The PDK used here is IHP SG13G2 with a modified .lib file: the timing, capacitance and power values were changed, while the .lef, .gds and wire RC files are unchanged. All results below are for the modified .lib, and differ from what the original PDK gives.

### src/rtl/wb_write_arbiter.sv
// wb_write_arbiter: merges a priority in-order writeback port (A) and a FIFO-buffered
// late-result port (B) onto the register file's single registered write port.
module wb_write_arbiter #(
    parameter int DATA_WIDTH   = 32,
    parameter int ADDR_WIDTH   = 5,
    parameter int FIFO_DEPTH   = 4,
    parameter int STARVE_LIMIT = 8
) (
    input  logic                         clk,
    input  logic                         rst_n,
    input  logic                         a_valid,
    output logic                         a_ready,
    input  logic [ADDR_WIDTH-1:0]        a_addr,
    input  logic [DATA_WIDTH-1:0]        a_data,
    input  logic                         b_valid,
    output logic                         b_ready,
    input  logic [ADDR_WIDTH-1:0]        b_addr,
    input  logic [DATA_WIDTH-1:0]        b_data,
    output logic                         wr_en,
    output logic [ADDR_WIDTH-1:0]        w_addr,
    output logic [DATA_WIDTH-1:0]        w_data,
    output logic [2**ADDR_WIDTH-1:0]     busy_mask,
    output logic [$clog2(FIFO_DEPTH):0]  fifo_count
);
    localparam int PW = $clog2(FIFO_DEPTH);
    localparam int CW = PW + 1;
    localparam int SW = $clog2(STARVE_LIMIT + 1);

    logic [ADDR_WIDTH-1:0] q_addr [FIFO_DEPTH];
    logic [DATA_WIDTH-1:0] q_data [FIFO_DEPTH];
    logic [PW-1:0]         rd_ptr, wr_ptr, off;
    logic [SW-1:0]         starve_cnt;
    logic                  a_fire, enq, deq, fifo_empty;

    assign fifo_empty = fifo_count == '0;
    assign b_ready    = fifo_count != CW'(FIFO_DEPTH);
    assign a_ready    = !(starve_cnt == SW'(STARVE_LIMIT) && !fifo_empty);
    assign a_fire     = a_valid && a_ready;
    // Writes to r0 are accepted but dropped, so they never occupy a slot.
    assign enq        = b_valid && b_ready && b_addr != '0;
    assign deq        = !a_fire && !fifo_empty;

    always_ff @(posedge clk) begin
        if (enq) begin
            q_addr[wr_ptr] <= b_addr;
            q_data[wr_ptr] <= b_data;
        end
    end

    always_ff @(posedge clk or negedge rst_n) begin
        if (!rst_n) begin
            rd_ptr     <= '0;
            wr_ptr     <= '0;
            fifo_count <= '0;
            starve_cnt <= '0;
            wr_en      <= 1'b0;
            w_addr     <= '0;
            w_data     <= '0;
        end else begin
            rd_ptr     <= rd_ptr + PW'(deq);
            wr_ptr     <= wr_ptr + PW'(enq);
            fifo_count <= fifo_count + CW'(enq) - CW'(deq);
            if (a_fire && !fifo_empty)
                starve_cnt <= (starve_cnt == SW'(STARVE_LIMIT)) ? starve_cnt : starve_cnt + SW'(1);
            else
                starve_cnt <= '0;
            wr_en <= a_fire ? (a_addr != '0) : !fifo_empty;
            if (a_fire && a_addr != '0) begin
                w_addr <= a_addr;
                w_data <= a_data;
            end else if (deq) begin
                w_addr <= q_addr[rd_ptr];
                w_data <= q_data[rd_ptr];
            end
        end
    end

    always_comb begin
        busy_mask = '0;
        off       = '0;
        for (int i = 0; i < FIFO_DEPTH; i++) begin
            off = PW'(i) - rd_ptr;
            if ({1'b0, off} < fifo_count) busy_mask[q_addr[i]] = 1'b1;
        end
        if (wr_en) busy_mask[w_addr] = 1'b1;
        busy_mask[0] = 1'b0;
    end
endmodule

### config.mk
export PLATFORM = ihp-sg13g2
export DESIGN_NAME = wb_write_arbiter
export DESIGN_NICKNAME = d
export VERILOG_FILES = /design/src/rtl/wb_write_arbiter.sv
export SDC_FILE = /design/constraint.sdc
export NUM_CORES = 1
export LEC_CHECK = 0
export ABC_AREA = 0
export BUFFER_PORTS_ARGS = -buffer_cell sg13g2_buf_1
export CORE_ASPECT_RATIO = 1.25
export CORE_UTILIZATION = 60
export DETAILED_ROUTE_END_ITERATION = 8
export GPL_ROUTABILITY_DRIVEN = 1
export GPL_TIMING_DRIVEN = 0
export LIB_FILES = /design/modified/sg13g2_stdcell_typ_1p20V_25C.lib
export PLACE_DENSITY = 0.95
export SLEW_MARGIN = 20
export SYNTH_ARGS = -nofsm -noshare
export SYNTH_HDL_FRONTEND = slang
export SYNTH_SLANG_ARGS = --single-unit
export TNS_END_PERCENT = 5
### constraint.sdc
create_clock -name clk -period 2.9 [get_ports clk]
set_input_delay 0.435 -clock clk [delete_from_list [all_inputs] [get_ports clk]]
set_output_delay 0.435 -clock clk [all_outputs]
set_load 0.01 [all_outputs]
### ihp-sg13g2_excerpts/config.mk
# From ihp-sg13g2/config.mk (excerpt)
# The design's config.mk overrides what is set with ?=.
export DONT_USE_CELLS += \
sg13g2_lgcp_1 \
sg13g2_sighold \
sg13g2_slgcp_1 \
sg13g2_dfrbp_2
export CORE_MARGIN ?= 17.5
export PLACE_DENSITY ?= 0.65
export MIN_ROUTING_LAYER    ?= Metal2
export MAX_ROUTING_LAYER    ?= Metal5
### ihp-sg13g2_excerpts/tech.lef
# From ihp-sg13g2/lef/sg13g2_tech.lef (excerpt)
LAYER Metal2
  TYPE ROUTING ;
  DIRECTION VERTICAL ;
  PITCH 0.48 ;
  WIDTH 0.20 ;
END Metal2
LAYER Metal3
  TYPE ROUTING ;
  DIRECTION HORIZONTAL ;
  PITCH 0.42 ;
  WIDTH 0.20 ;
END Metal3
LAYER Metal4
  TYPE ROUTING ;
  DIRECTION VERTICAL ;
  PITCH 0.48 ;
  WIDTH 0.20 ;
END Metal4
LAYER Metal5
  TYPE ROUTING ;
  DIRECTION HORIZONTAL ;
  PITCH 0.42 ;
  WIDTH 0.20 ;
END Metal5
# From ihp-sg13g2/lef/sg13g2_stdcell.lef (excerpt)
SITE CoreSite
  CLASS CORE ;
  SIZE 0.48 BY 3.78 ;
END CoreSite
### ihp-sg13g2_excerpts/setRC.tcl
# From ihp-sg13g2/setRC.tcl (excerpt)
# Resistance in kohm and capacitance in pF, per um of wire. Final timing uses extracted values instead.
set_layer_rc -layer Metal2 -resistance 2.53519E-03 -capacitance 1.69121E-04
set_layer_rc -layer Metal3 -resistance 1.54329E-03 -capacitance 1.82832E-04
set_layer_rc -layer Metal4 -resistance 6.31424E-04 -capacitance 1.66454E-04
set_layer_rc -layer Metal5 -resistance 6.84051E-04 -capacitance 8.57431E-05
set_wire_rc -signal -resistance 2.07259E-03 -capacitance 1.73072E-04
set_wire_rc -clock -resistance 2.48603E-03 -capacitance 1.44812E-04
### ihp-sg13g2_excerpts/modified/cells.lib
/* Modified .lib (not the original IHP SG13G2 values) */
/* An excerpt, not the whole library; the values are the modified ones that the flow read. Cells:
   for some kinds of gate, the type with the most instances after synthesis. It also covers part of
   the worst setup path after layout. Delay tables are given for some arcs of that path, cut to the
   rows and columns near its slews and loads. Of an arc's conditions, only those that set its delay
   on the path are kept. The other tables are samples, cut to their first index points. Other cells,
   attributes and tables are omitted. */
/* /design/modified/sg13g2_stdcell_typ_1p20V_25C.lib (modified) */
library (sg13g2_stdcell_typ_1p20V_25C) {
  delay_model : table_lookup;
  capacitive_load_unit (1,pf);
  leakage_power_unit : "1pW";
  time_unit : "1ns";
  voltage_unit : "1V";
  nom_voltage : 1.2;
  power_lut_template (POWER_7x7ds1) {
    variable_1 : input_transition_time;
    variable_2 : total_output_net_capacitance;
  }
  lu_table_template (TIMING_DELAY_7x7ds1) {
    variable_1 : input_net_transition;
    variable_2 : total_output_net_capacitance;
  }
  power_lut_template (passive_POWER_7x1ds1) {
    variable_1 : input_transition_time;
  }
  cell (sg13g2_a21o_1) {
    area : 12.7008;
    pin (X) {
      direction : "output";
      function : "((A1*A2)+B1)";
      max_capacitance : 0.3;
      timing () {
        related_pin : "A2";
        timing_sense : positive_unate;
        timing_type : combinational;
        when : "!B1";
        cell_fall (TIMING_DELAY_7x7ds1) {
          index_1 ("0.0186, 0.0966");
          index_2 ("0.001, 0.0234");
          values ( \
            "0.0824535, 0.135327", \
            "0.108079, 0.161492" \
          );
        }
      }
    }
    pin (A1) {
      direction : "input";
      capacitance : 0.00317957;
    }
    pin (A2) {
      direction : "input";
      capacitance : 0.00328459;
    }
    pin (B1) {
      direction : "input";
      capacitance : 0.00307901;
    }
  }
  cell (sg13g2_a22oi_1) {
    area : 10.8486;
    cell_leakage_power : 138.865;
    pin (Y) {
      direction : "output";
      function : "!((A1*A2)+(B1*B2))";
      max_capacitance : 0.3;
      internal_power () {
        related_pin : "B2";
        rise_power (POWER_7x7ds1) {
          index_1 ("0.0186, 0.0966, 0.174");
          index_2 ("0.001, 0.0234, 0.039");
          values ( \
            "0.00349304, 0.00382288, 0.00380696", \
            "0.00313559, 0.00351766, 0.00359921", \
            "0.00320633, 0.00349146, 0.00347994" \
          );
        }
      }
    }
    pin (A1) {
      direction : "input";
      capacitance : 0.00363122;
    }
    pin (A2) {
      direction : "input";
      capacitance : 0.00362196;
    }
    pin (B1) {
      direction : "input";
      capacitance : 0.00355431;
    }
    pin (B2) {
      direction : "input";
      capacitance : 0.00352801;
    }
  }
  cell (sg13g2_and2_1) {
    area : 9.072;
    cell_leakage_power : 89.4465;
    pin (X) {
      direction : "output";
      function : "(A*B)";
      max_capacitance : 0.3;
      timing () {
        related_pin : "A";
        timing_sense : positive_unate;
        timing_type : combinational;
        cell_rise (TIMING_DELAY_7x7ds1) {
          index_1 ("0.0186, 0.0966");
          index_2 ("0.001, 0.0234, 0.039");
          values ( \
            "0.052375, 0.106715, 0.14124", \
            "0.0778049, 0.132914, 0.167379" \
          );
        }
      }
    }
    pin (A) {
      direction : "input";
      capacitance : 0.00366129;
    }
    pin (B) {
      direction : "input";
      capacitance : 0.00365201;
    }
  }
  cell (sg13g2_buf_1) {
    area : 7.2576;
    cell_leakage_power : 75.0156;
    pin (X) {
      direction : "output";
      function : "A";
      max_capacitance : 0.3;
      timing () {
        related_pin : "A";
        timing_sense : positive_unate;
        timing_type : combinational;
        cell_rise (TIMING_DELAY_7x7ds1) {
          index_1 ("0.0186, 0.0966");
          index_2 ("0.039, 0.0648, 0.108");
          values ( \
            "0.173191, 0.251593, 0.382556", \
            "0.210234, 0.288512, 0.419676" \
          );
        }
      }
    }
    pin (A) {
      direction : "input";
      capacitance : 0.00226339;
    }
  }
  cell (sg13g2_buf_2) {
    area : 9.072;
    pin (X) {
      direction : "output";
      function : "A";
      max_capacitance : 0.6;
      timing () {
        related_pin : "A";
        timing_sense : positive_unate;
        timing_type : combinational;
        cell_rise (TIMING_DELAY_7x7ds1) {
          index_1 ("0.0186, 0.0966");
          index_2 ("0.001, 0.0468");
          values ( \
            "0.0611144, 0.13756", \
            "0.101924, 0.179548" \
          );
        }
      }
    }
    pin (A) {
      direction : "input";
      capacitance : 0.00261926;
    }
  }
  cell (sg13g2_dfrbpq_1) {
    area : 48.9888;
    cell_leakage_power : 342.046;
    pin (Q) {
      direction : "output";
      function : "IQ";
      max_capacitance : 0.3;
      timing () {
        related_pin : "CLK";
        timing_sense : non_unate;
        timing_type : rising_edge;
        cell_rise (TIMING_DELAY_7x7ds1) {
          index_1 ("0.0186, 0.0966");
          index_2 ("0.001, 0.0234");
          values ( \
            "0.175069, 0.248143", \
            "0.217149, 0.290866" \
          );
        }
      }
    }
    pin (CLK) {
      direction : "input";
      capacitance : 0.00271429;
      internal_power () {
        rise_power (passive_POWER_7x1ds1) {
          index_1 ("0.0186, 0.0966, 0.174");
          values ( \
            "0.0142504, 0.013752, 0.0137861" \
          );
        }
      }
    }
    pin (D) {
      direction : "input";
      capacitance : 0.00139123;
    }
    pin (RESET_B) {
      direction : "input";
      capacitance : 0.00498493;
    }
    ff (IQ,IQN) {
      clear : "RESET_B'";
      clocked_on : "CLK";
      next_state : "D";
    }
  }
  cell (sg13g2_inv_1) {
    area : 5.4432;
    cell_leakage_power : 73.7137;
    pin (Y) {
      direction : "output";
      function : "!(A)";
      max_capacitance : 0.3;
      timing () {
        related_pin : "A";
        timing_sense : negative_unate;
        timing_type : combinational;
        cell_rise (TIMING_DELAY_7x7ds1) {
          index_1 ("0.0186, 0.0966");
          index_2 ("0.001, 0.0234, 0.039");
          values ( \
            "0.0164518, 0.0679175, 0.10251", \
            "0.0318667, 0.101903, 0.137874" \
          );
        }
      }
    }
    pin (A) {
      direction : "input";
      capacitance : 0.00324022;
    }
  }
  cell (sg13g2_mux2_1) {
    area : 18.144;
    cell_leakage_power : 251.266;
    pin (X) {
      direction : "output";
      function : "(!S*A0)+(S*A1)";
      max_capacitance : 0.3;
      timing () {
        related_pin : "A0";
        timing_sense : positive_unate;
        timing_type : combinational;
        cell_rise (TIMING_DELAY_7x7ds1) {
          index_1 ("0.0186, 0.0966");
          index_2 ("0.001, 0.0234");
          values ( \
            "0.113533, 0.215019", \
            "0.164568, 0.266532" \
          );
        }
      }
      internal_power () {
        related_pin : "S";
        rise_power (POWER_7x7ds1) {
          index_1 ("0.0186, 0.0966, 0.174");
          index_2 ("0.001, 0.0234, 0.039");
          values ( \
            "0.011346, 0.0118217, 0.0118561", \
            "0.0112318, 0.0116834, 0.0117564", \
            "0.0111928, 0.0115559, 0.0116329" \
          );
        }
      }
    }
    pin (A0) {
      direction : "input";
      capacitance : 0.00269713;
    }
    pin (A1) {
      direction : "input";
      capacitance : 0.00279807;
    }
    pin (S) {
      direction : "input";
      capacitance : 0.0048988;
    }
  }
  cell (sg13g2_nand3_1) {
    area : 9.072;
    cell_leakage_power : 98.5188;
    pin (Y) {
      direction : "output";
      function : "!(A*B*C)";
      max_capacitance : 0.3;
    }
    pin (A) {
      direction : "input";
      capacitance : 0.00397408;
    }
    pin (B) {
      direction : "input";
      capacitance : 0.0041531;
    }
    pin (C) {
      direction : "input";
      capacitance : 0.00411125;
    }
  }
  cell (sg13g2_nand4_1) {
    area : 10.8864;
    pin (Y) {
      direction : "output";
      function : "!(A*B*C*D)";
      max_capacitance : 0.3;
      timing () {
        related_pin : "B";
        timing_sense : negative_unate;
        timing_type : combinational;
        cell_fall (TIMING_DELAY_7x7ds1) {
          index_1 ("0.0186, 0.0966");
          index_2 ("0.001, 0.0234");
          values ( \
            "0.0548419, 0.191882", \
            "0.0747705, 0.216543" \
          );
        }
      }
    }
    pin (A) {
      direction : "input";
      capacitance : 0.00396202;
    }
    pin (B) {
      direction : "input";
      capacitance : 0.00415427;
    }
    pin (C) {
      direction : "input";
      capacitance : 0.00418012;
    }
    pin (D) {
      direction : "input";
      capacitance : 0.00413909;
    }
  }
  cell (sg13g2_nor3_1) {
    area : 9.072;
    cell_leakage_power : 107.445;
    pin (Y) {
      direction : "output";
      function : "!(A+B+C)";
      max_capacitance : 0.3;
      timing () {
        related_pin : "A";
        timing_sense : negative_unate;
        timing_type : combinational;
        cell_rise (TIMING_DELAY_7x7ds1) {
          index_1 ("0.0186, 0.0966");
          index_2 ("0.001, 0.0234, 0.039");
          values ( \
            "0.0913523, 0.327966, 0.490449", \
            "0.121785, 0.360551, 0.523543" \
          );
        }
      }
    }
    pin (A) {
      direction : "input";
      capacitance : 0.00370351;
    }
    pin (B) {
      direction : "input";
      capacitance : 0.00371738;
    }
    pin (C) {
      direction : "input";
      capacitance : 0.00356547;
    }
  }
  cell (sg13g2_o21ai_1) {
    area : 9.072;
    cell_leakage_power : 88.648;
    pin (Y) {
      direction : "output";
      function : "!((A1+A2)*B1)";
      max_capacitance : 0.3;
      timing () {
        related_pin : "A1";
        timing_sense : negative_unate;
        timing_type : combinational;
        cell_rise (TIMING_DELAY_7x7ds1) {
          index_1 ("0.0186, 0.0966");
          index_2 ("0.001, 0.0234, 0.039");
          values ( \
            "0.0855571, 0.286243, 0.42366", \
            "0.122046, 0.327721, 0.4655" \
          );
        }
      }
    }
    pin (A1) {
      direction : "input";
      capacitance : 0.0032704;
    }
    pin (A2) {
      direction : "input";
      capacitance : 0.00324038;
    }
    pin (B1) {
      direction : "input";
      capacitance : 0.00311334;
    }
  }
  cell (sg13g2_or4_1) {
    area : 14.5152;
    cell_leakage_power : 135.279;
    pin (X) {
      direction : "output";
      function : "(A+B+C+D)";
      max_capacitance : 0.3;
      timing () {
        related_pin : "A";
        timing_sense : positive_unate;
        timing_type : combinational;
        cell_rise (TIMING_DELAY_7x7ds1) {
          index_1 ("0.0186, 0.0966");
          index_2 ("0.001, 0.0234");
          values ( \
            "0.082411, 0.167373", \
            "0.134969, 0.219744" \
          );
        }
      }
    }
    pin (A) {
      direction : "input";
      capacitance : 0.00271724;
    }
    pin (B) {
      direction : "input";
      capacitance : 0.00262201;
    }
    pin (C) {
      direction : "input";
      capacitance : 0.00258761;
    }
    pin (D) {
      direction : "input";
      capacitance : 0.0025014;
    }
  }
  cell (sg13g2_tiehi) {
    area : 7.2576;
    cell_leakage_power : 74.3246;
    pin (L_HI) {
      direction : "output";
      function : "1";
    }
  }
  cell (sg13g2_xnor2_1) {
    area : 14.5152;
    cell_leakage_power : 169.447;
    pin (Y) {
      direction : "output";
      function : "!(A^B)";
      max_capacitance : 0.3;
      timing () {
        related_pin : "A";
        timing_sense : non_unate;
        timing_type : combinational;
        cell_rise (TIMING_DELAY_7x7ds1) {
          index_1 ("0.0186, 0.0966");
          index_2 ("0.001, 0.0234, 0.039");
          values ( \
            "0.0756106, 0.259117, 0.384122", \
            "0.113894, 0.30383, 0.429342" \
          );
        }
      }
    }
    pin (A) {
      direction : "input";
      capacitance : 0.00736454;
    }
    pin (B) {
      direction : "input";
      capacitance : 0.00666569;
    }
  }
}
(results with the modified .lib)
# Use of the excerpt's cells after synthesis
[synth_cells_by_type] lib_cell="dfrbpq_1" count=197 total_area_um2=9650.8
[synth_cells_by_type] lib_cell="mux2_1" count=146 total_area_um2=2649.0
[synth_cells_by_type] lib_cell="nand3_1" count=73 total_area_um2=662.3
[synth_cells_by_type] lib_cell="a22oi_1" count=65 total_area_um2=705.2
[synth_cells_by_type] lib_cell="inv_1" count=57 total_area_um2=310.3
[synth_cells_by_type] lib_cell="nand4_1" count=55 total_area_um2=598.8
[synth_cells_by_type] lib_cell="buf_1" count=48 total_area_um2=348.4
[synth_cells_by_type] lib_cell="nor3_1" count=28 total_area_um2=254.0
[synth_cells_by_type] lib_cell="buf_2" count=27 total_area_um2=244.9
[synth_cells_by_type] lib_cell="and2_1" count=8 total_area_um2=72.6
[synth_cells_by_type] lib_cell="o21ai_1" count=6 total_area_um2=54.4
[synth_cells_by_type] lib_cell="xnor2_1" count=5 total_area_um2=72.6
[synth_cells_by_type] lib_cell="a21o_1" count=4 total_area_um2=50.8
[synth_cells_by_type] lib_cell="or4_1" count=1 total_area_um2=14.5
[synth_cells_by_type] lib_cell="tiehi" count=1 total_area_um2=7.3
[synth_cells_by_type] lib_cell="other types (20)" count=208 total_area_um2=3403.8
[synth_cells_by_type] lib_cell="total" count=929 total_area_um2=19099.5

# Cell delays on the worst setup path of the routed design
# Loads are pin plus wire capacitance. Wire resistance can move a delay away from a plain table lookup.
[layout_path_start] kind="register to output" launch_clk_at_ns=0.4188
[layout_path_arcs] lib_cell="dfrbpq_1" pins="CLK->Q" edges="rise->rise" input_wire_delay_ns=0.0000 input_slew_ns=0.0297 fanout=1 output_load_pF=0.0085 arc_delay_ns=0.2055 t_out_ns=0.6243
[layout_path_arcs] lib_cell="buf_2" pins="A->X" edges="rise->rise" input_wire_delay_ns=0.0001 input_slew_ns=0.0497 fanout=7 output_load_pF=0.0445 arc_delay_ns=0.1493 t_out_ns=0.7738
[layout_path_arcs] lib_cell="buf_4" pins="A->X" edges="rise->rise" input_wire_delay_ns=0.0018 input_slew_ns=0.1085 fanout=3 output_load_pF=0.0313 arc_delay_ns=0.1549 t_out_ns=0.9305
[layout_path_arcs] lib_cell="buf_1" pins="A->X" edges="rise->rise" input_wire_delay_ns=0.0002 input_slew_ns=0.0536 fanout=8 output_load_pF=0.0833 arc_delay_ns=0.3236 t_out_ns=1.2543
[layout_path_arcs] lib_cell="nand2_1" pins="A->Y" edges="rise->fall" input_wire_delay_ns=0.0012 input_slew_ns=0.3726 fanout=1 output_load_pF=0.0057 arc_delay_ns=0.0961 t_out_ns=1.3516
[layout_path_arcs] lib_cell="a21o_1" pins="A2->X" edges="fall->fall" input_wire_delay_ns=0.0000 input_slew_ns=0.0738 fanout=1 output_load_pF=0.0069 arc_delay_ns=0.1146 t_out_ns=1.4662
[layout_path_arcs] lib_cell="buf_1" pins="A->X" edges="fall->fall" input_wire_delay_ns=0.0001 input_slew_ns=0.0330 fanout=4 output_load_pF=0.0300 arc_delay_ns=0.1401 t_out_ns=1.6065
[layout_path_arcs] lib_cell="buf_1" pins="A->X" edges="fall->fall" input_wire_delay_ns=0.0010 input_slew_ns=0.1078 fanout=3 output_load_pF=0.0200 arc_delay_ns=0.1485 t_out_ns=1.7560
[layout_path_arcs] lib_cell="buf_1" pins="A->X" edges="fall->fall" input_wire_delay_ns=0.0001 input_slew_ns=0.0775 fanout=8 output_load_pF=0.0531 arc_delay_ns=0.2176 t_out_ns=1.9736
[layout_path_arcs] lib_cell="nand3_1" pins="A->Y" edges="fall->rise" input_wire_delay_ns=0.0008 input_slew_ns=0.1836 fanout=1 output_load_pF=0.0048 arc_delay_ns=0.0619 t_out_ns=2.0363
[layout_path_arcs] lib_cell="nand4_1" pins="B->Y" edges="rise->fall" input_wire_delay_ns=0.0000 input_slew_ns=0.0508 fanout=1 output_load_pF=0.0112 arc_delay_ns=0.1265 t_out_ns=2.1629
[layout_path_arcs] lib_cell="buf_1" pins="A->X" edges="fall->fall" input_wire_delay_ns=0.0002 input_slew_ns=0.1212 fanout=1 output_load_pF=0.0124 arc_delay_ns=0.1316 t_out_ns=2.2947
[layout_path_end] arrival_ns=2.2948 required_ns=2.4650 path_slack_ns=0.1702

(results with the modified .lib)
==> results.cfg <==
[synth]
yosys-top-cells-area = dfrbpq_1 (51%), mux2_1 (14%), mux4_1 (7.4%), a22oi_1 (3.7%), nand3_1 (3.5%)
synth.top_cell.area_share_pct = 50.53
yosys.cell_types.count = 35
synth.largest_area_cell = dfrbpq_1
syn_inst = 929
ys_ff_latch = 197
synth_warnings = 1
synthesis.area_sq_um = 19100
yosysSeqAreaShare_pct = 50.53
avgSynthCellArea_sq_um = 20.56

[cts]
hold_buffers = 0
cts_tree = built
cts_resized = 0
clk_latency_ns = 0.42
cts.htree.levels = 5
post-cts-setup-buffers = 0
clock-sinks = 197
cts.clk_slew.worst_paths_ns = 0.03
root_buffer = buf_8
clockBufferDepth = 3
numCtsBuffers = 49

[placed_design]
dp_hpwl_mm = 34.10
port-buffer-count = 151
preCtsSetupSlack_ns = 0.1841
gp_congestion = 0.5720

[floorplanning]
dieArea_sq_um = 45630
rows = 52
nWellTaps = 0
core_sq_um = 31230
die_h_um = 234.5
start_util_pct = 61.17
ios = 153
fp.dieW_um = 194.6

[setup_path]
crit_type = reg2out
timing.rr.start = fifo_count[1]
cp.required_ns = 2.47
rr_endpoint = q_data[1][17]
start_kind = flip-flop
r2r_setup_slack_ns = 0.23
startpoint = rd_ptr[1]
reg2reg_depth = 12
cp-end-kind = output pin
critPathCapture = busy_mask[7]
path_max_fanout = 8
arrival_ns = 2.29

[pwr]
p_leak_uw = 0.7359
p_per_area_nw_per_um2 = 675.3
p_total_uw = 15710
ir_worst_vdd_mv = 6.592

[route]
ant_nets = 0
routed_wl_mm = 44.62
avgViaCountPerCell = 6.747
drc = 0
drt-pass1-iter-count = 5
drt-initial-drc-count = 728
num_vias = 9054
post_drt_wl_per_cell_um = 33.25

[global_routing]
grt_pass1_vias = 9016
antenna_found_initial = 0
grt_max_degree = 17
grt_pass1_wl_mm = 67.38
grt_overflow = 0
track_usage_pct = 13.01

[sta]
worst_pin_slew_ns = 0.7048
fin_hold_ws_ns = 0.2059
finalSetupViolations = 0
finalHoldViolations = 0
timing.setup.tns_ns = 0
drv_fanout = 1
post-route-period-util_pct = 94.13
finalClockSkew_ns = 0.01746
rsz0062_at_grt = false
drv_slew = 0
relSlewSlack_pct = 71.89
fmax_mhz = 366.3
min_period_ns = 2.730
postLayoutSetupSlackWorst_ns = 0.1702

[finish]
regArea_sq_um = 9651
drive_above_1_share_pct = 8.048
utilization_pct = 74.47
fin_nets = 1417
fill_cells = 1225
final_common_cell = buf_1
final_cell_mix = buf_1 (260), dfrbpq_1 (197), tiehi (148)
area_delta_synth_final_pct = 21.75
multi_input_area_sq_um = 7874
n_antenna_cell = 0

[status]
failed_checks = fanout limit
run_status = finished, violations left

[hold_path]
hold_path.class = in2reg
hp-start = a_data[7]
whs_path_depth = 3

[run]
max_cap_viol_count = 0
cell usage after synthesis:
cell	number
and2_1	8
buf_16	10
buf_2	27
a221oi_1	7
nor2_1	21
o21ai_1	6
and3_1	2
mux2_1	146
nand3b_1	2
nand2_1	50
nor2b_2	1
a22oi_1	65
nor4_1	2
buf_4	6
nand4_1	55
nor3_1	28
inv_1	57
buf_1	48
a21oi_1	43
or4_1	1
nand3_1	73
dfrbpq_1	197
nor2b_1	11
tielo	1
nor3_2	2
xnor2_1	5
tiehi	1
xor2_1	4
a21o_1	4
buf_8	5
nand2b_2	1
nor2_2	1
nand2_2	1
mux4_1	37
or2_1	1
final cells by class:
type / count / share of cell area, %
plain buffers: 96 / 5.383
repair buffers: 212 / 6.616
flip-flops and latches: 197 / 41.50
multi-input cells: 577 / 33.86
tie cells: 149 / 4.650
clock buffers: 54 / 6.663
inverters: 57 / 1.334
power breakdown:
| part | internal, uW | switching (uW) |
|---|---|---|
| clock network | 1840 | 814 |
| registers | 7120 | 467 |
| logic | 2810 | 2660 |
| total | 11800 | 3940 |
through the flow:
step / cells / instance area, sq um
finish: 1342 / 23260
global route: 1342 / 23260
CTS: 1342 / 23260
detailed placement: 1288 / 21710
global placement: 1227 / 21260
floorplan: 1076 / 20170
metal layers:
| layer | GRT usage, % | wire [um] | share of wire [%] |
|---|---|---|---|
| Metal2 | 34.73 | 22970 | 51 |
| Metal3 | 17.52 | 17230 | 39 |
| Metal4 | 2.204 | 4264 | 9.6 |
| Metal5 | 0 | 156 | 0.35 |
cell families (layout without fill, tap and decap cells):
kind of cell | Yosys count | count (layout) | synth area share, %
and+or+nand+nor | 260 | 260 | 12.46
DFF | 197 | 197 | 50.53
muxes | 183 | 183 | 21.25
buffers and inverters | 153 | 419 | 8.179
AOI/OAI and AO/OA | 125 | 125 | 6.817
xor gates and xnor gates | 9 | 9 | 0.6840
other | 2 | 149 | 0.07600
sequential cells by signal, summed over array words and instances, names as in the netlist:
name	cells
starve_cnt	4
w_addr	5
wr_en	1
q_addr	20
rd_ptr	2
w_data	32
q_data	128
fifo_count	3
wr_ptr	2
worst max-delay path, cell delays in order, from the launching register on:
cell,delay (ns)
dfrbpq_1,0.21
buf_2,0.15
buf_4,0.15
buf_1,0.32
nand2_1,0.10
a21o_1,0.11
buf_1,0.14
buf_1,0.15
buf_1,0.22
nand3_1,0.06
nand4_1,0.13
buf_1,0.13
how the worst min path moves through the flow:
stage,slack (ns),end
3_3_place_gp,0.29,w_data[3]
5_1_grt,0.15,w_data[9]
6_report,0.21,w_data[7]
4_1_cts,0.18,w_data[30]
3_5_place_dp,0.30,w_data[4]
2_1_floorplan,0.31,w_data[11]
No activity file was read; power rests on OpenSTA's default activity.
